## src/rtl/blink_pkg.sv

```systemverilog
// blink_pkg: shared definitions for the two-LED blink controller.
//   - blinkModeT : mode encoding (OFF=0, SLOW=1, FAST=2, ALT=3, ON=4)
//   - nextMode() : press-event successor OFF->SLOW->FAST->ALT->ON->OFF
//   - cntWidth() : bits needed for a counter that must hold 0..maxVal
package blink_pkg;

   typedef enum logic [2:0] {
      MODE_OFF  = 3'd0,
      MODE_SLOW = 3'd1,
      MODE_FAST = 3'd2,
      MODE_ALT  = 3'd3,
      MODE_ON   = 3'd4
   } blinkModeT;

   function automatic blinkModeT nextMode(input blinkModeT cur);
      blinkModeT nxt;
      case (cur)
         MODE_OFF:  nxt = MODE_SLOW;
         MODE_SLOW: nxt = MODE_FAST;
         MODE_FAST: nxt = MODE_ALT;
         MODE_ALT:  nxt = MODE_ON;
         default:   nxt = MODE_OFF;
      endcase
      return nxt;
   endfunction

   // Never returns less than 1 so a degenerate range still yields a legal vector.
   function automatic int cntWidth(input int maxVal);
      int w;
      w = $clog2(maxVal + 1);
      return (w < 1) ? 1 : w;
   endfunction

endpackage

```

## src/rtl/blink_debounce.sv

```systemverilog
// blink_debounce: button synchronizer, tick-driven debouncer and press-edge detector.
// Ports:
//   inCLK      system clock
//   inRESET    asynchronous active-low reset
//   inBTN      raw push button, active-low, asynchronous to inCLK
//   inTICK     1 ms tick pulse from the prescaler
//   outLEVEL   debounced button state, 1 = pressed
//   outPRESS   one-cycle pulse on the debounced released->pressed transition
module blink_debounce
   import blink_pkg::*;
#(
   parameter int DEBOUNCE_MS = 20
) (
   input  logic inCLK,
   input  logic inRESET,
   input  logic inBTN,
   input  logic inTICK,
   output logic outLEVEL,
   output logic outPRESS
);

   localparam int CW = cntWidth(DEBOUNCE_MS);

   logic          syncA;
   logic          syncB;
   logic          pressedLvl;
   logic          stateReg;
   logic [CW-1:0] cntReg;
   logic          pressReg;

   // Button idles high, so the synchronizer resets to the released level.
   assign pressedLvl = ~syncB;

   always_ff @(posedge inCLK or negedge inRESET) begin
      if (!inRESET) begin
         syncA    <= 1'b1;
         syncB    <= 1'b1;
         stateReg <= 1'b0;
         cntReg   <= '0;
         pressReg <= 1'b0;
      end else begin
         syncA    <= inBTN;
         syncB    <= syncA;
         pressReg <= 1'b0;
         if (inTICK) begin
            if (pressedLvl == stateReg) begin
               cntReg <= '0;
            end else if (cntReg == CW'(DEBOUNCE_MS - 1)) begin
               // This tick is the DEBOUNCE_MS-th disagreeing one: accept the new level.
               cntReg   <= '0;
               stateReg <= ~stateReg;
               pressReg <= ~stateReg;   // only the released->pressed flip is an event
            end else begin
               cntReg <= cntReg + CW'(1);
            end
         end
      end
   end

   assign outLEVEL = stateReg;
   assign outPRESS = pressReg;

endmodule

```

## src/rtl/blink_mode_ctrl.sv

```systemverilog
// blink_mode_ctrl: push-button mode controller for the two-LED blinker.
// Steps OFF->SLOW->FAST->ALT->ON->OFF on each debounced press and blinks the
// LEDs from a run-time selected half-period driven by a free-running 1 ms prescaler.
// Ports:
//   inCLK      system clock
//   inRESET    asynchronous active-low reset
//   inBTN      push button, active-low, asynchronous
//   outLED0    LED 0, active-high, registered
//   outLED1    LED 1, active-high, registered
//   outMODE    current mode encoding, registered
// Optional feature macro: BLINK_LONGPRESS_EN -- holding the button for LONG_MS
// ticks forces the mode back to OFF once per hold.
module blink_mode_ctrl
   import blink_pkg::*;
#(
   parameter int TICK_DIV    = 50000,
   parameter int DEBOUNCE_MS = 20,
   parameter int SLOW_MS     = 500,
   parameter int FAST_MS     = 100,
   parameter int LONG_MS     = 1500
) (
   input  logic       inCLK,
   input  logic       inRESET,
   input  logic       inBTN,
   output logic       outLED0,
   output logic       outLED1,
   output logic [2:0] outMODE
);

   localparam int TW = cntWidth(TICK_DIV - 1);
   localparam int PW = cntWidth((SLOW_MS > FAST_MS) ? SLOW_MS : FAST_MS);

   logic [TW-1:0] tickCnt;
   logic          tick;
   logic          dbLevel;
   logic          pressEvt;
   logic          forceOff;
   blinkModeT     modeReg;
   logic [PW-1:0] phaseCnt;
   logic          phase;
   logic [PW-1:0] halfLast;
   logic          blinking;

   // Free-running prescaler; deliberately not realigned on mode changes.
   always_ff @(posedge inCLK or negedge inRESET) begin
      if (!inRESET) begin
         tickCnt <= '0;
      end else if (tickCnt == TW'(TICK_DIV - 1)) begin
         tickCnt <= '0;
      end else begin
         tickCnt <= tickCnt + TW'(1);
      end
   end

   assign tick = (tickCnt == TW'(TICK_DIV - 1));

   blink_debounce #(
      .DEBOUNCE_MS (DEBOUNCE_MS)
   ) uDebounce (
      .inCLK    (inCLK),
      .inRESET  (inRESET),
      .inBTN    (inBTN),
      .inTICK   (tick),
      .outLEVEL (dbLevel),
      .outPRESS (pressEvt)
   );

`ifdef BLINK_LONGPRESS_EN
   localparam int HW = cntWidth(LONG_MS);

   logic [HW-1:0] holdCnt;
   logic          longPulse;

   // Counter saturates at LONG_MS so the override fires only once per hold.
   always_ff @(posedge inCLK or negedge inRESET) begin
      if (!inRESET) begin
         holdCnt   <= '0;
         longPulse <= 1'b0;
      end else begin
         longPulse <= 1'b0;
         if (!dbLevel) begin
            holdCnt <= '0;
         end else if (tick && (holdCnt != HW'(LONG_MS))) begin
            holdCnt <= holdCnt + HW'(1);
            if (holdCnt == HW'(LONG_MS - 1)) begin
               longPulse <= 1'b1;
            end
         end
      end
   end

   assign forceOff = longPulse;
`else
   // Without long-press the debounced level and LONG_MS have no consumer.
   localparam int unusedLongMs = LONG_MS;
   logic unusedLevel;
   assign unusedLevel = dbLevel;
   assign forceOff    = 1'b0;
`endif

   assign blinking = (modeReg == MODE_SLOW) || (modeReg == MODE_FAST) || (modeReg == MODE_ALT);
   assign halfLast = (modeReg == MODE_FAST) ? PW'(FAST_MS - 1) : PW'(SLOW_MS - 1);

   // Mode FSM, phase counter and registered LED/mode decode.
   always_ff @(posedge inCLK or negedge inRESET) begin
      if (!inRESET) begin
         modeReg  <= MODE_OFF;
         phaseCnt <= '0;
         phase    <= 1'b0;
         outLED0  <= 1'b0;
         outLED1  <= 1'b0;
         outMODE  <= 3'd0;
      end else begin
         if (forceOff || pressEvt) begin
            // A mode change outranks a coincident phase wrap.
            modeReg  <= forceOff ? MODE_OFF : nextMode(modeReg);
            phaseCnt <= '0;
            phase    <= 1'b1;
         end else if (blinking) begin
            if (tick) begin
               if (phaseCnt == halfLast) begin
                  phaseCnt <= '0;
                  phase    <= ~phase;
               end else begin
                  phaseCnt <= phaseCnt + PW'(1);
               end
            end
         end else begin
            phaseCnt <= '0;
            phase    <= 1'b1;
         end

         case (modeReg)
            MODE_SLOW, MODE_FAST: begin
               outLED0 <= phase;
               outLED1 <= phase;
            end
            MODE_ALT: begin
               outLED0 <= phase;
               outLED1 <= ~phase;
            end
            MODE_ON: begin
               outLED0 <= 1'b1;
               outLED1 <= 1'b1;
            end
            default: begin
               outLED0 <= 1'b0;
               outLED1 <= 1'b0;
            end
         endcase
         outMODE <= modeReg;
      end
   end

endmodule

```

## config.mk

```make
export PLATFORM = ihp-sg13g2
export DESIGN_NAME = blink_mode_ctrl
export DESIGN_NICKNAME = d
export VERILOG_FILES = /design/src/rtl/blink_pkg.sv /design/src/rtl/blink_debounce.sv /design/src/rtl/blink_mode_ctrl.sv
export SDC_FILE = /design/constraint.sdc
export NUM_CORES = 1
export LEC_CHECK = 0
export BUFFER_PORTS_ARGS = -buffer_cell sg13g2_buf_2
export CELL_PAD_IN_SITES_DETAIL_PLACEMENT = 1
export CELL_PAD_IN_SITES_GLOBAL_PLACEMENT = 2
export CORE_MARGIN = 20
export CORE_UTILIZATION = 40
export DETAILED_ROUTE_END_ITERATION = 16
export PLACE_DENSITY_LB_ADDON = 0.1
export REMOVE_ABC_BUFFERS = 1
export SYNTH_ARGS = -nofsm -noshare
export SYNTH_HDL_FRONTEND = slang
export SYNTH_SLANG_ARGS = --single-unit
```

## constraint.sdc

```tcl
create_clock -name inCLK -period 2.1 [get_ports inCLK]
set_clock_uncertainty 0.15 [all_clocks]
set_input_delay 0.105 -clock inCLK [delete_from_list [all_inputs] [get_ports inCLK]]
set_output_delay 0.105 -clock inCLK [all_outputs]
set_load 0.005 [all_outputs]
```

# Word level (Yosys, flattened, before mapping)

Index checks and enable logic that the tools add are counted.

Register bits: 43
Input bits: 3
Output and inout port bits: 5
Word-level logic and storage cells: 54

Add/sub/neg operators: 3
Equality and inequality tests: 10
Multiplexer cells: 18
Bitwise operators: 4
Reduce and logical (&&, ||, !) cells: 7

Operators by type and width:

| operator                | number |
|---|---|
| $mux W9                 | 5 |
| $add A16 B1 Y16 const B | 1 |
| $eq A16 B16 Y1 const B  | 1 |
| $mux W16                | 1 |
| $pmux W3 S4             | 1 |
| $mux W5                 | 2 |
| $add A9 B1 Y9 const B   | 1 |
| $eq A9 B9 Y1            | 1 |
| $mux W1                 | 7 |
| $eq A3 B2 Y1 const B    | 2 |
| $add A5 B1 Y5 const B   | 1 |
| $eq A5 B5 Y1 const B    | 1 |
| $not A1 Y1              | 4 |
| $eq A3 B1 Y1 const B    | 1 |
| $eq A3 B3 Y1 const B    | 1 |
| $logic_not A3 Y1        | 1 |
| $ne A3 B1 Y1 const B    | 1 |
| $ne A3 B2 Y1 const B    | 1 |
| $pmux W1 S3             | 1 |
| $reduce_and A3 Y1       | 1 |
| $reduce_or A3 Y1        | 1 |
| $logic_or A1 B1 Y1      | 2 |
| $pmux W1 S2             | 1 |
| $reduce_and A2 Y1       | 1 |
| other kinds (2)         | 2 |

# Longest topological paths before layout

Gate-level depths: netlist of the first run.

Word-level depth: 7
Gate-level depth with buffers: 6
Mapped depth without buffers: 5

# Hierarchy

A second synthesis of the first run with hierarchy kept.

Cell total of the unflattened synthesis: 203
Area, all modules: 3723.1 um2

Modules (own cells, without submodules):

| module          | instances | cells an instance | area each (um2) | seq. area each (um2) |
|---|---|---|---|---|
| blink_mode_ctrl | 1         | 166               | 2988.3          | 1665.6 |
| blink_debounce  | 1         | 37                | 734.8           | 440.9 |

# Worst setup path after synthesis of the first run

Ideal clock, no wire load.

Path type: register to register
Start point: reg tickCnt[0]
End point: reg uDebounce.stateReg, in the netlist uDebounce.outLEVEL
Library setup time: 0.122 ns
Data arrival time: 1.134 ns
Required time: 1.828 ns
Slack: 0.694 ns
Stages on the path, launching flop included: 6
Buffers on the path: 0
Clock period less this slack: 1.406 ns
Cell sequence: dfrbpq_1 -> nand4_1 -> nor4_2 -> nand2_2 -> nor4_2 -> mux2_1

Longest elaborated chain between the ends: 2

Ends and longest elaborated chain:

| what                        | RTL line              | source |
|---|---|---|
| from (decl)                 | blink_mode_ctrl.sv:33 | `logic [TW-1:0] tickCnt;` |
| from (signal assigned)      | blink_mode_ctrl.sv:51 | `tickCnt <= tickCnt + TW'(1);` |
| $eq A16 B16 Y1              | blink_mode_ctrl.sv:55 | `assign tick = (tickCnt == TW'(TICK_DIV - 1));` |
| $reduce_and A3 Y1 (no line) | n/a                   |  |
| to (signal assigned)        | blink_debounce.sv:51  | `stateReg <= ~stateReg;` |
| to (decl)                   | blink_debounce.sv:27  | `logic stateReg;` |

No other way between the ends.
A chain may end at the register's enable or synchronous reset.

# Worst setup path in the final report of the first run

Ends and elaborated chain as after synthesis.

==> results of run 1 <==
-- cells in the mapped netlist (all sizes together) (2+ instances only) --
cell type	n
nor2	24
inv	8
nand2b	3
xor2	8
dfrbpq	43
a21oi	6
a21o	3
nand2	24
or3	2
nor2b	3
nand4	6
and2	9
nor3	7
nand3	11
and3	2
and4	3
nor4	6
o21ai	17
xnor2	15
-- metrics by stage --
step / cells / power, µW / setup WS [ns]
6_report: 236 / 1470 / 0.404
5_1_grt: 236 / 1520 / 0.285
4_1_cts: 236 / 1480 / 0.408
3_5_place_dp: 220 / 1130 / 0.422
3_3_place_gp: 220 / 1130 / 0.493
2_1_floorplan: 203 / 1110 / 0.694
-- area by class of cell --
class / instances / share of cell area [%]
clock buffers: 9 / 3.27
multi-input cells: 152 / 38.0
inverters: 8 / 1.09
clock inverters: 5 / 0.681
repair buffers: 19 / 4.22
flip-flops and latches: 43 / 52.7
-- cells by family after synthesis --
group                     count (synthesis)
xor gates and xnor gates                 23
DFF                                      43
and+or+nand+nor                         101
muxes                                     1
buffers and inverters                     9
AOI/OAI and AO/OA                        27
-- per-layer routing --
| layer | part of all wire (%) | vias to the layer above |
|---|---|---|
| Metal1 | - | 791 |
| Metal4 | 0.22 | 0 |
| Metal3 | 44 | 6 |
| Metal2 | 56 | 705 |
| Metal5 | 0 | - |
-- flip-flops by register name, indices dropped and copies added (netlist names), 3 cells and up --
name              cells
uDebounce.cntReg      5
tickCnt              16
phaseCnt              9
modeReg               3
outMODE               3
-- power by group through the flow --
stage / registers, µW / logic (µW) / clock network [µW]
6_report: 1090 / 19.8 / 355
5_1_grt: 1090 / 21.7 / 401
4_1_cts: 1090 / 20.2 / 367
3_5_place_dp: 1110 / 18.1 / 0
3_3_place_gp: 1110 / 17.1 / 0
2_1_floorplan: 1110 / 2.79 / 0
-- worst register-to-register path: cells and delay by family, from the launching register on --
kind | cells | stage delay, ns
mux | 1 | 0.19
flops | 1 | 0.25
simple gates | 4 | 0.97
-- how the worst max path moves through the flow --
stage | endpoint | cells past startpoint
after global routing | uDebounce.cntReg[1] | 6
final | uDebounce.outLEVEL | 5
after detailed placement | uDebounce.outLEVEL | 5
after floorplan | uDebounce.outLEVEL | 5
after global placement | uDebounce.outLEVEL | 5
after CTS | uDebounce.cntReg[3] | 6
==> results.cfg, run 1 <==
[outcome]
status = finished, final reports clean

[drt]
wl_metal4_um = 13
via_per_inst = 6.36
ant_nets = 0
metal2Wirelength_um = 3300
wl_per_cell_um = 25.1
wl_metal3_um = 2620
vias = 1502
wl_um = 5930
drt-pass1-iter-count = 4
drc = 0
initialDrtViolationCount = 63

[layout]
drive_gt1_share_pct = 8.05
fin_nets = 236
multi_input_area_um2 = 1520
regArea_um2 = 2110
diodes = 0
final_common_cell = dfrbpq_1
final_cell_mix = dfrbpq_1, nor2_1, nand2_1
final_core_util_pct = 46.1
area_growth_pct = 8.63
fill_cells = 589
post-route-cell-area_um2 = 4000

[global_routing]
grtUsagemetal3_pct = 7.50
grt_max_degree = 9
metal2_usage_pct = 12.8
overflow = 0
grt_util_metal4_pct = 0
antenna_found_initial = 0
first_global_vias = 1654
grt.busiest_layer = Metal2
grt_usage_pct = 4.91
grt_pass1_wl_um = 9790

[cts]
root_buffer = buf_4
cts.htree.levels = 3
worstSkewPairLatency_ns = 0.23
cts.repair.resized = 0
cts_buffer_depth = 2
clock-sinks = 43
numCtsBuffers = 9
hold_buffers = 2
clkTransAtPathRegs_ns = 0.05
postCtsSetupBuffers = 0
tritoncts = done

[worst_setup_path]
path_buf_inv = 0
cpMostUsedCell = nor4_2
endpoint_kind = flop
worst-setup-path-type = reg2reg
critPathSlowestCell = nor4_2
start_kind = flop
crit_fanout = 8
max_stage_delay_ns = 0.29
r2r_start = tickCnt[0]
reg2reg_slack_ns = 0.40
crit_arrival_ns = 1.66
crit_chain = nand4_1 > nor4_2 > nand2_2 > nor4_2 > mux2_1
r2r_cells = 5
startpoint = tickCnt[0]
required_ns = 2.07
crit_family = simple AND/OR/NAND/NOR gates
r2r_end = uDebounce.outLEVEL

[logic_synthesis]
synth_comb_area_leader = simple AND/OR/NAND/NOR gates
synth.largest_area_cell = dfrbpq_1
avgSynthCellArea_um2 = 18.0
ys.flop_type = dfrbpq_1
synth_area_um2 = 3680
synth-seq-cells = 43
ys_seq_area_share_pct = 57.2
synthSimpleGateAreaFrac_pct = 24.8
synth_cell_types = 25
synthMuxAreaShare_pct = 0.493
synth_compound_area_share_pct = 7.00
syn_inst = 204
synth_xor_xnor_area_share_pct = 9.07
yosysWarnings = 1
yosys-top-cells-area = dfrbpq_1, xnor2_1, nor2_1, nand2_1, o21ai_1
netlist.area_leader.share_pct = 57.2

[placed_design]
portBuffers = 7
gp_congestion = 0.464
place_hpwl_um = 4440
placed_area_um2 = 3810

[floorplanning]
rows = 24
initial_core_util_pct = 42.5
n_tap_cell = 0
fp.dieH_um = 136
die_x_um = 136
die_area_um2 = 18500
ios = 8
core_um2 = 8670

[sta]
slew_headroom_pct = 82.8
drv_slew = 0
drv_fanout = 0
tightestPinTransition_ns = 0.432
finalHoldViolations = 0
hold_slack_ns = 0.0568
period_share_pct = 80.8
rsz0062_at_grt = false
finalCriticalPeriod_ns = 1.70
setup_viol = 0
finalSetupTns_ns = 0
fmax_ghz = 0.590

[pwr]
p_comb_share_pct = 1.3
clkPwrFrac_pct = 24.2
leakagePower_uw = 0.285
swShare_pct = 13.9
p_int_uw = 1260
irDropWorstVdd_uv = 3820
p_sw_uw = 205
p_per_area_nw_per_um2 = 368
seqPwrFrac_pct = 74.5

[run]
cap_violations = 0

[worst_hold_path]
hp-class = reg2reg
hold_end = uDebounce.syncB
holdPathStages = 0
hp-start = uDebounce.syncA
(Power assumes the default switching activity.)
==> inputs of run 2 (changes only) <==
--- a/config.mk
+++ b/config.mk
@@ -9,7 +9,7 @@
 export CELL_PAD_IN_SITES_DETAIL_PLACEMENT = 1
 export CELL_PAD_IN_SITES_GLOBAL_PLACEMENT = 2
 export CORE_MARGIN = 20
-export CORE_UTILIZATION = 40
+export CORE_UTILIZATION = 38
 export DETAILED_ROUTE_END_ITERATION = 16
 export PLACE_DENSITY_LB_ADDON = 0.1
 export REMOVE_ABC_BUFFERS = 1
==> constraint.sdc (replaced) <==
create_clock -name inCLK -period 1.4 [get_ports inCLK]
set_clock_uncertainty 0.15 [all_clocks]
set_input_delay 0.07 -clock inCLK [delete_from_list [all_inputs] [get_ports inCLK]]
set_output_delay 0.07 -clock inCLK [all_outputs]
set_load 0.005 [all_outputs]
==> results.cfg, run 2 (same netlist as run 1, synthesis figures left out) <==
[sta]
fmax_ghz = 0.751
drv_slew = 0
period_share_pct = 95.1
drv_fanout = 0
tightestPinTransition_ns = 0.268
finalCriticalPeriod_ns = 1.33
slew_headroom_pct = 89.3
finalHoldViolations = 0
setup_viol = 0

[placed_design]
numPlacedInstances = 230
portBuffers = 7
place_hpwl_um = 4560
placed_area_um2 = 3890
gp_congestion = 0.467

[layout]
diodes = 0
drive_gt1_share_pct = 13.1
final_cells = 251
fin_nets = 251
multi_input_area_um2 = 1550
top_regs = tickCnt x16, phaseCnt x9, uDebounce.cntReg x5
final_cell_mix = dfrbpq_1, nand2_1, nor2_1
fill_cells = 633
post-route-cell-area_um2 = 4150
final_common_cell = dfrbpq_1
regMostFlops = tickCnt
regArea_um2 = 2110
area_growth_pct = 12.7
largest_reg_flops = 16

[global_routing]
grt_usage_pct = 4.77
overflow = 0
first_global_vias = 1736
grt_max_degree = 9
grt_pass1_wl_um = 10300
antenna_found_initial = 0

[drt]
initialDrtViolationCount = 85
drc = 0
vias = 1556
wl_per_cell_um = 24.5
ant_nets = 0
drt-pass1-iter-count = 4
wl_um = 6140
via_per_inst = 6.20

[pwr]
swShare_pct = 14.0
p_int_uw = 1900
seqPwrFrac_pct = 74.4
irDropWorstVdd_uv = 4410
leakagePower_uw = 0.312
p_comb_share_pct = 1.4
finalPower_uw = 2210
clkPwrFrac_pct = 24.2
p_per_area_nw_per_um2 = 532
p_sw_uw = 308

[worst_setup_path]
start_kind = flop
r2r_end = phaseCnt[6]
r2r_cells = 7
r2r_start = tickCnt[0]
worst-setup-path-type = reg2reg
endpoint_kind = flop
max_stage_delay_ns = 0.19
crit_arrival_ns = 1.30
crit_chain = buf_2 > and4_2 > nand3_1 > buf_1 > nor4_2 > xnor2_1 > nor2_1
required_ns = 1.36
critPathSlowestCell = dfrbpq_1
crit_fanout = 5
reg2reg_slack_ns = 0.07

[cts]
worstSkewPairLatency_ns = 0.24
clkTransAtPathRegs_ns = 0.05
root_buffer = buf_4
numCtsBuffers = 9
cts_buffer_depth = 2
cts.htree.levels = 3
clock-sinks = 43
tritoncts = done

[worst_hold_path]
hp-class = reg2reg
hold_end = uDebounce.syncB
hp-start = uDebounce.syncA
holdPathStages = 0

[floorplanning]
core_um2 = 9250
fp.dieH_um = 138
rows = 25
initial_core_util_pct = 39.8
ios = 8
die_x_um = 138
n_tap_cell = 0
die_area_um2 = 19200

[run]
cap_violations = 0

[outcome]
status = finished, final reports clean
## run 2: cell types whose count changed in the layout (fill, tap and decap cells not counted), sizes merged
cell	previous run	this run
buf	26	41
## run 2: power by group through the flow
stage                     registers (µW)  clock network, µW  logic (µW)
after CTS                           1640                556        31.5
after global placement              1660                  0        27.3
after floorplan                     1660                  0        4.18
final                               1640                533        30.6
after detailed placement            1660                  0        28.0
after global routing                1640                611        34.6
## run 2: area by class of cell
class / count / area share, %
Inverter: 8 / 1.05
Sequential cell: 43 / 50.8
Timing Repair Buffer: 34 / 7.04
Clock inverter: 5 / 0.656
Clock buffer: 9 / 3.15
Multi-Input combinational cell: 152 / 37.3
## run 2: worst max-delay path by stage
stage                from             endpoint  slack, ns
3_5_place_dp   tickCnt[3]  uDebounce.cntReg[3]      -0.09
4_1_cts        tickCnt[0]          phaseCnt[8]      0.003
2_1_floorplan  tickCnt[0]   uDebounce.outLEVEL     -0.006
5_1_grt        tickCnt[0]          phaseCnt[6]      -0.02
3_3_place_gp   tickCnt[3]  uDebounce.cntReg[3]      -0.02
6_report       tickCnt[0]          phaseCnt[6]       0.07
## run 2: critical path: cells and delay by family (launching register included)
| family | cells | cell delay [ns] |
|---|---|---|
| XOR/XNOR | 1 | 0.12 |
| buffers and inverters | 2 | 0.22 |
| flip-flops | 1 | 0.19 |
| AND/OR/NAND/NOR | 4 | 0.52 |
## run 2: per-stage QoR
step / hold WS, ns / utilization [%] / setup slack (ns) / TNS, ns
finish: 0.0494 / 44.8 / 0.0687 / 0
detailed placement: 0.0363 / 42.0 / -0.0898 / -0.458
CTS: 0.0553 / 44.3 / 0.00255 / 0
global route: 0.0612 / 44.8 / -0.0199 / -0.0333
global placement: 0.0360 / 42.0 / -0.0181 / -0.0477
floorplan: -0.0292 / - / -0.00553 / -0.00553
## run 2: routing by layer
metal   global-route usage [%]  wire, µm  vias up
Metal1                       -         -      829
Metal2                    12.0      3310      716
Metal3                    7.60      2760       11
Metal4                       0        67        0
Metal5                       0         0        -
## run 2: repair_timing
item | 4_1_cts | 5_1_grt
gates cloned | 0 | 0
setup endpoints to repair | 18 | 13
setup buffers | 2 | 3
hold endpoints to repair | 3 | 0
hold buffers | 2 | 0
gates resized for setup | 2 | 7
pin swaps | 2 | 4
==> inputs of run 3 (changes only) <==
--- a/config.mk
+++ b/config.mk
@@ -9,8 +9,9 @@
 export CELL_PAD_IN_SITES_DETAIL_PLACEMENT = 1
 export CELL_PAD_IN_SITES_GLOBAL_PLACEMENT = 2
 export CORE_MARGIN = 20
-export CORE_UTILIZATION = 38
+export CORE_UTILIZATION = 33
 export DETAILED_ROUTE_END_ITERATION = 16
+export MAX_ROUTING_LAYER = Metal4
 export PLACE_DENSITY_LB_ADDON = 0.1
 export REMOVE_ABC_BUFFERS = 1
 export SYNTH_ARGS = -nofsm -noshare
==> results.cfg, run 3 (same netlist as run 1, synthesis figures left out) <==
[global_routing]
grt_max_degree = 9
grt_pass1_wl_um = 10400
overflow = 0
antenna_found_initial = 0
first_global_vias = 1694
grt_usage_pct = 6.10

[pwr]
irDropWorstVdd_uv = 3530
clkPwrFrac_pct = 24.2
leakagePower_uw = 0.399
p_per_area_nw_per_um2 = 525
p_sw_uw = 309
swShare_pct = 14.0
p_int_uw = 1900
p_comb_share_pct = 1.4
seqPwrFrac_pct = 74.4

[sta]
period_share_pct = 94.1
finalHoldViolations = 0
slew_headroom_pct = 87.2
finalSetupTns_ns = 0
rsz0062_at_grt = true
tightestPinTransition_ns = 0.321
fmax_ghz = 0.759
finalCriticalPeriod_ns = 1.32
setup_viol = 0
drv_fanout = 0
drv_slew = 0

[worst_setup_path]
crit_chain = nand4_1 > nor4_2 > buf_2 > nand2_2 > nor4_2 > mux2_1
worst-setup-path-type = reg2reg
required_ns = 1.37
crit_fanout = 5
endpoint_kind = flop
start_kind = flop
r2r_cells = 6
crit_arrival_ns = 1.28
max_stage_delay_ns = 0.19
cpMostUsedCell = nor4_2
critPathSlowestCell = dfrbpq_1

[floorplanning]
n_tap_cell = 0
core_um2 = 10700
fp.dieH_um = 146
rows = 27
ios = 8
die_area_um2 = 21200
initial_core_util_pct = 34.3
die_x_um = 146

[cts]
numCtsBuffers = 9
tritoncts = done
root_buffer = buf_4
worstSkewPairLatency_ns = 0.24
clkTransAtPathRegs_ns = 0.05
cts_buffer_depth = 2
clock-sinks = 43
cts.htree.levels = 3

[layout]
largest_reg_flops = 16
final_cells = 253
regMostFlops = tickCnt
drive_gt1_share_pct = 13.8
top_regs = tickCnt x16, phaseCnt x9, uDebounce.cntReg x5
area_growth_pct = 14.3
final_common_cell = dfrbpq_1
diodes = 0
final_cell_mix = dfrbpq_1, nor2_1, nand2_1
fill_cells = 765
fin_nets = 253
post-route-cell-area_um2 = 4200

[placed_design]
placed_area_um2 = 3880
gp_congestion = 0.574
place_hpwl_um = 4580
portBuffers = 7
numPlacedInstances = 230

[run]
cap_violations = 0

[drt]
ant_nets = 0
via_per_inst = 6.13
wl_um = 6340
drt-pass1-iter-count = 4
initialDrtViolationCount = 59
vias = 1551
drc = 0
wl_per_cell_um = 25.1

[worst_hold_path]
hp-class = reg2reg
holdPathStages = 0

[outcome]
status = finished, final reports clean
run 3: cell count changes in the layout (fill, tap and decap cells not counted), sizes merged:
cell  delta
buf      +2
run 3: routing by layer:
metal / global-route usage [%] / wire length (µm)
Metal2: 11.1 / 3520
Metal3: 6.96 / 2760
Metal4: 0 / 67
Metal5: - / 0
run 3: power groups by stage:
stage | Clock [µW] | Combinational, µW | Sequential (µW)
2_1_floorplan | 0 | 4.18 | 1660
3_3_place_gp | 0 | 27.6 | 1660
3_5_place_dp | 0 | 28.4 | 1660
4_1_cts | 560 | 32.2 | 1640
5_1_grt | 612 | 35.3 | 1640
6_report | 534 | 31.7 | 1640
run 3: worst paths after layout:
kind                                      start                  to  slack [ns]
worst max-delay path                 tickCnt[1]  uDebounce.outLEVEL        0.08
worst min-delay path            uDebounce.syncA     uDebounce.syncB        0.05
worst max register to register       tickCnt[1]  uDebounce.outLEVEL        0.08
worst min register to register  uDebounce.syncA     uDebounce.syncB        0.05
max in group asynchronous               inRESET         phaseCnt[7]        0.41
min in group asynchronous               inRESET     uDebounce.syncA        0.26
run 3: final cells by class:
| cell class | instances | area [µm²] | share of cell area (%) |
|---|---|---|---|
| Sequential cell | 43 | 2110 | 50.1 |
| Multi-Input combinational cell | 152 | 1570 | 37.3 |
| Timing Repair Buffer | 36 | 327 | 7.77 |
| Clock buffer | 9 | 131 | 3.11 |
| Inverter | 8 | 43.5 | 1.04 |
| Clock inverter | 5 | 27.2 | 0.647 |
run 3: through the flow:
step	hold slack, ns	setup slack (ns)	utilization, %	power, µW
4_1_cts	0.0574	0.00173	38.3	2230
2_1_floorplan	-0.0292	-0.00553	-	1670
6_report	0.0536	0.0830	39.2	2210
3_5_place_dp	0.0326	-0.0259	36.2	1690
5_1_grt	0.0585	-0.00720	39.2	2290
3_3_place_gp	0.0279	0.0120	36.2	1690
run 3: timing repair:
| action | in CTS | in global routing |
|---|---|---|
| hold endpoints to repair | 2 | 0 |
| setup buffers | 2 | 6 |
| setup endpoints to repair | 7 | 20 |
| pin swaps | 2 | 4 |
| hold buffers | 2 | 0 |
| resized for setup | 3 | 10 |
run 3: critical path, delay by kind of cell (launching register included):
| kind | cells | cell delay (ns) |
|---|---|---|
| muxes | 1 | 0.19 |
| buffers and inverters | 1 | 0.14 |
| DFF | 1 | 0.19 |
| and+or+nand+nor | 4 | 0.54 |
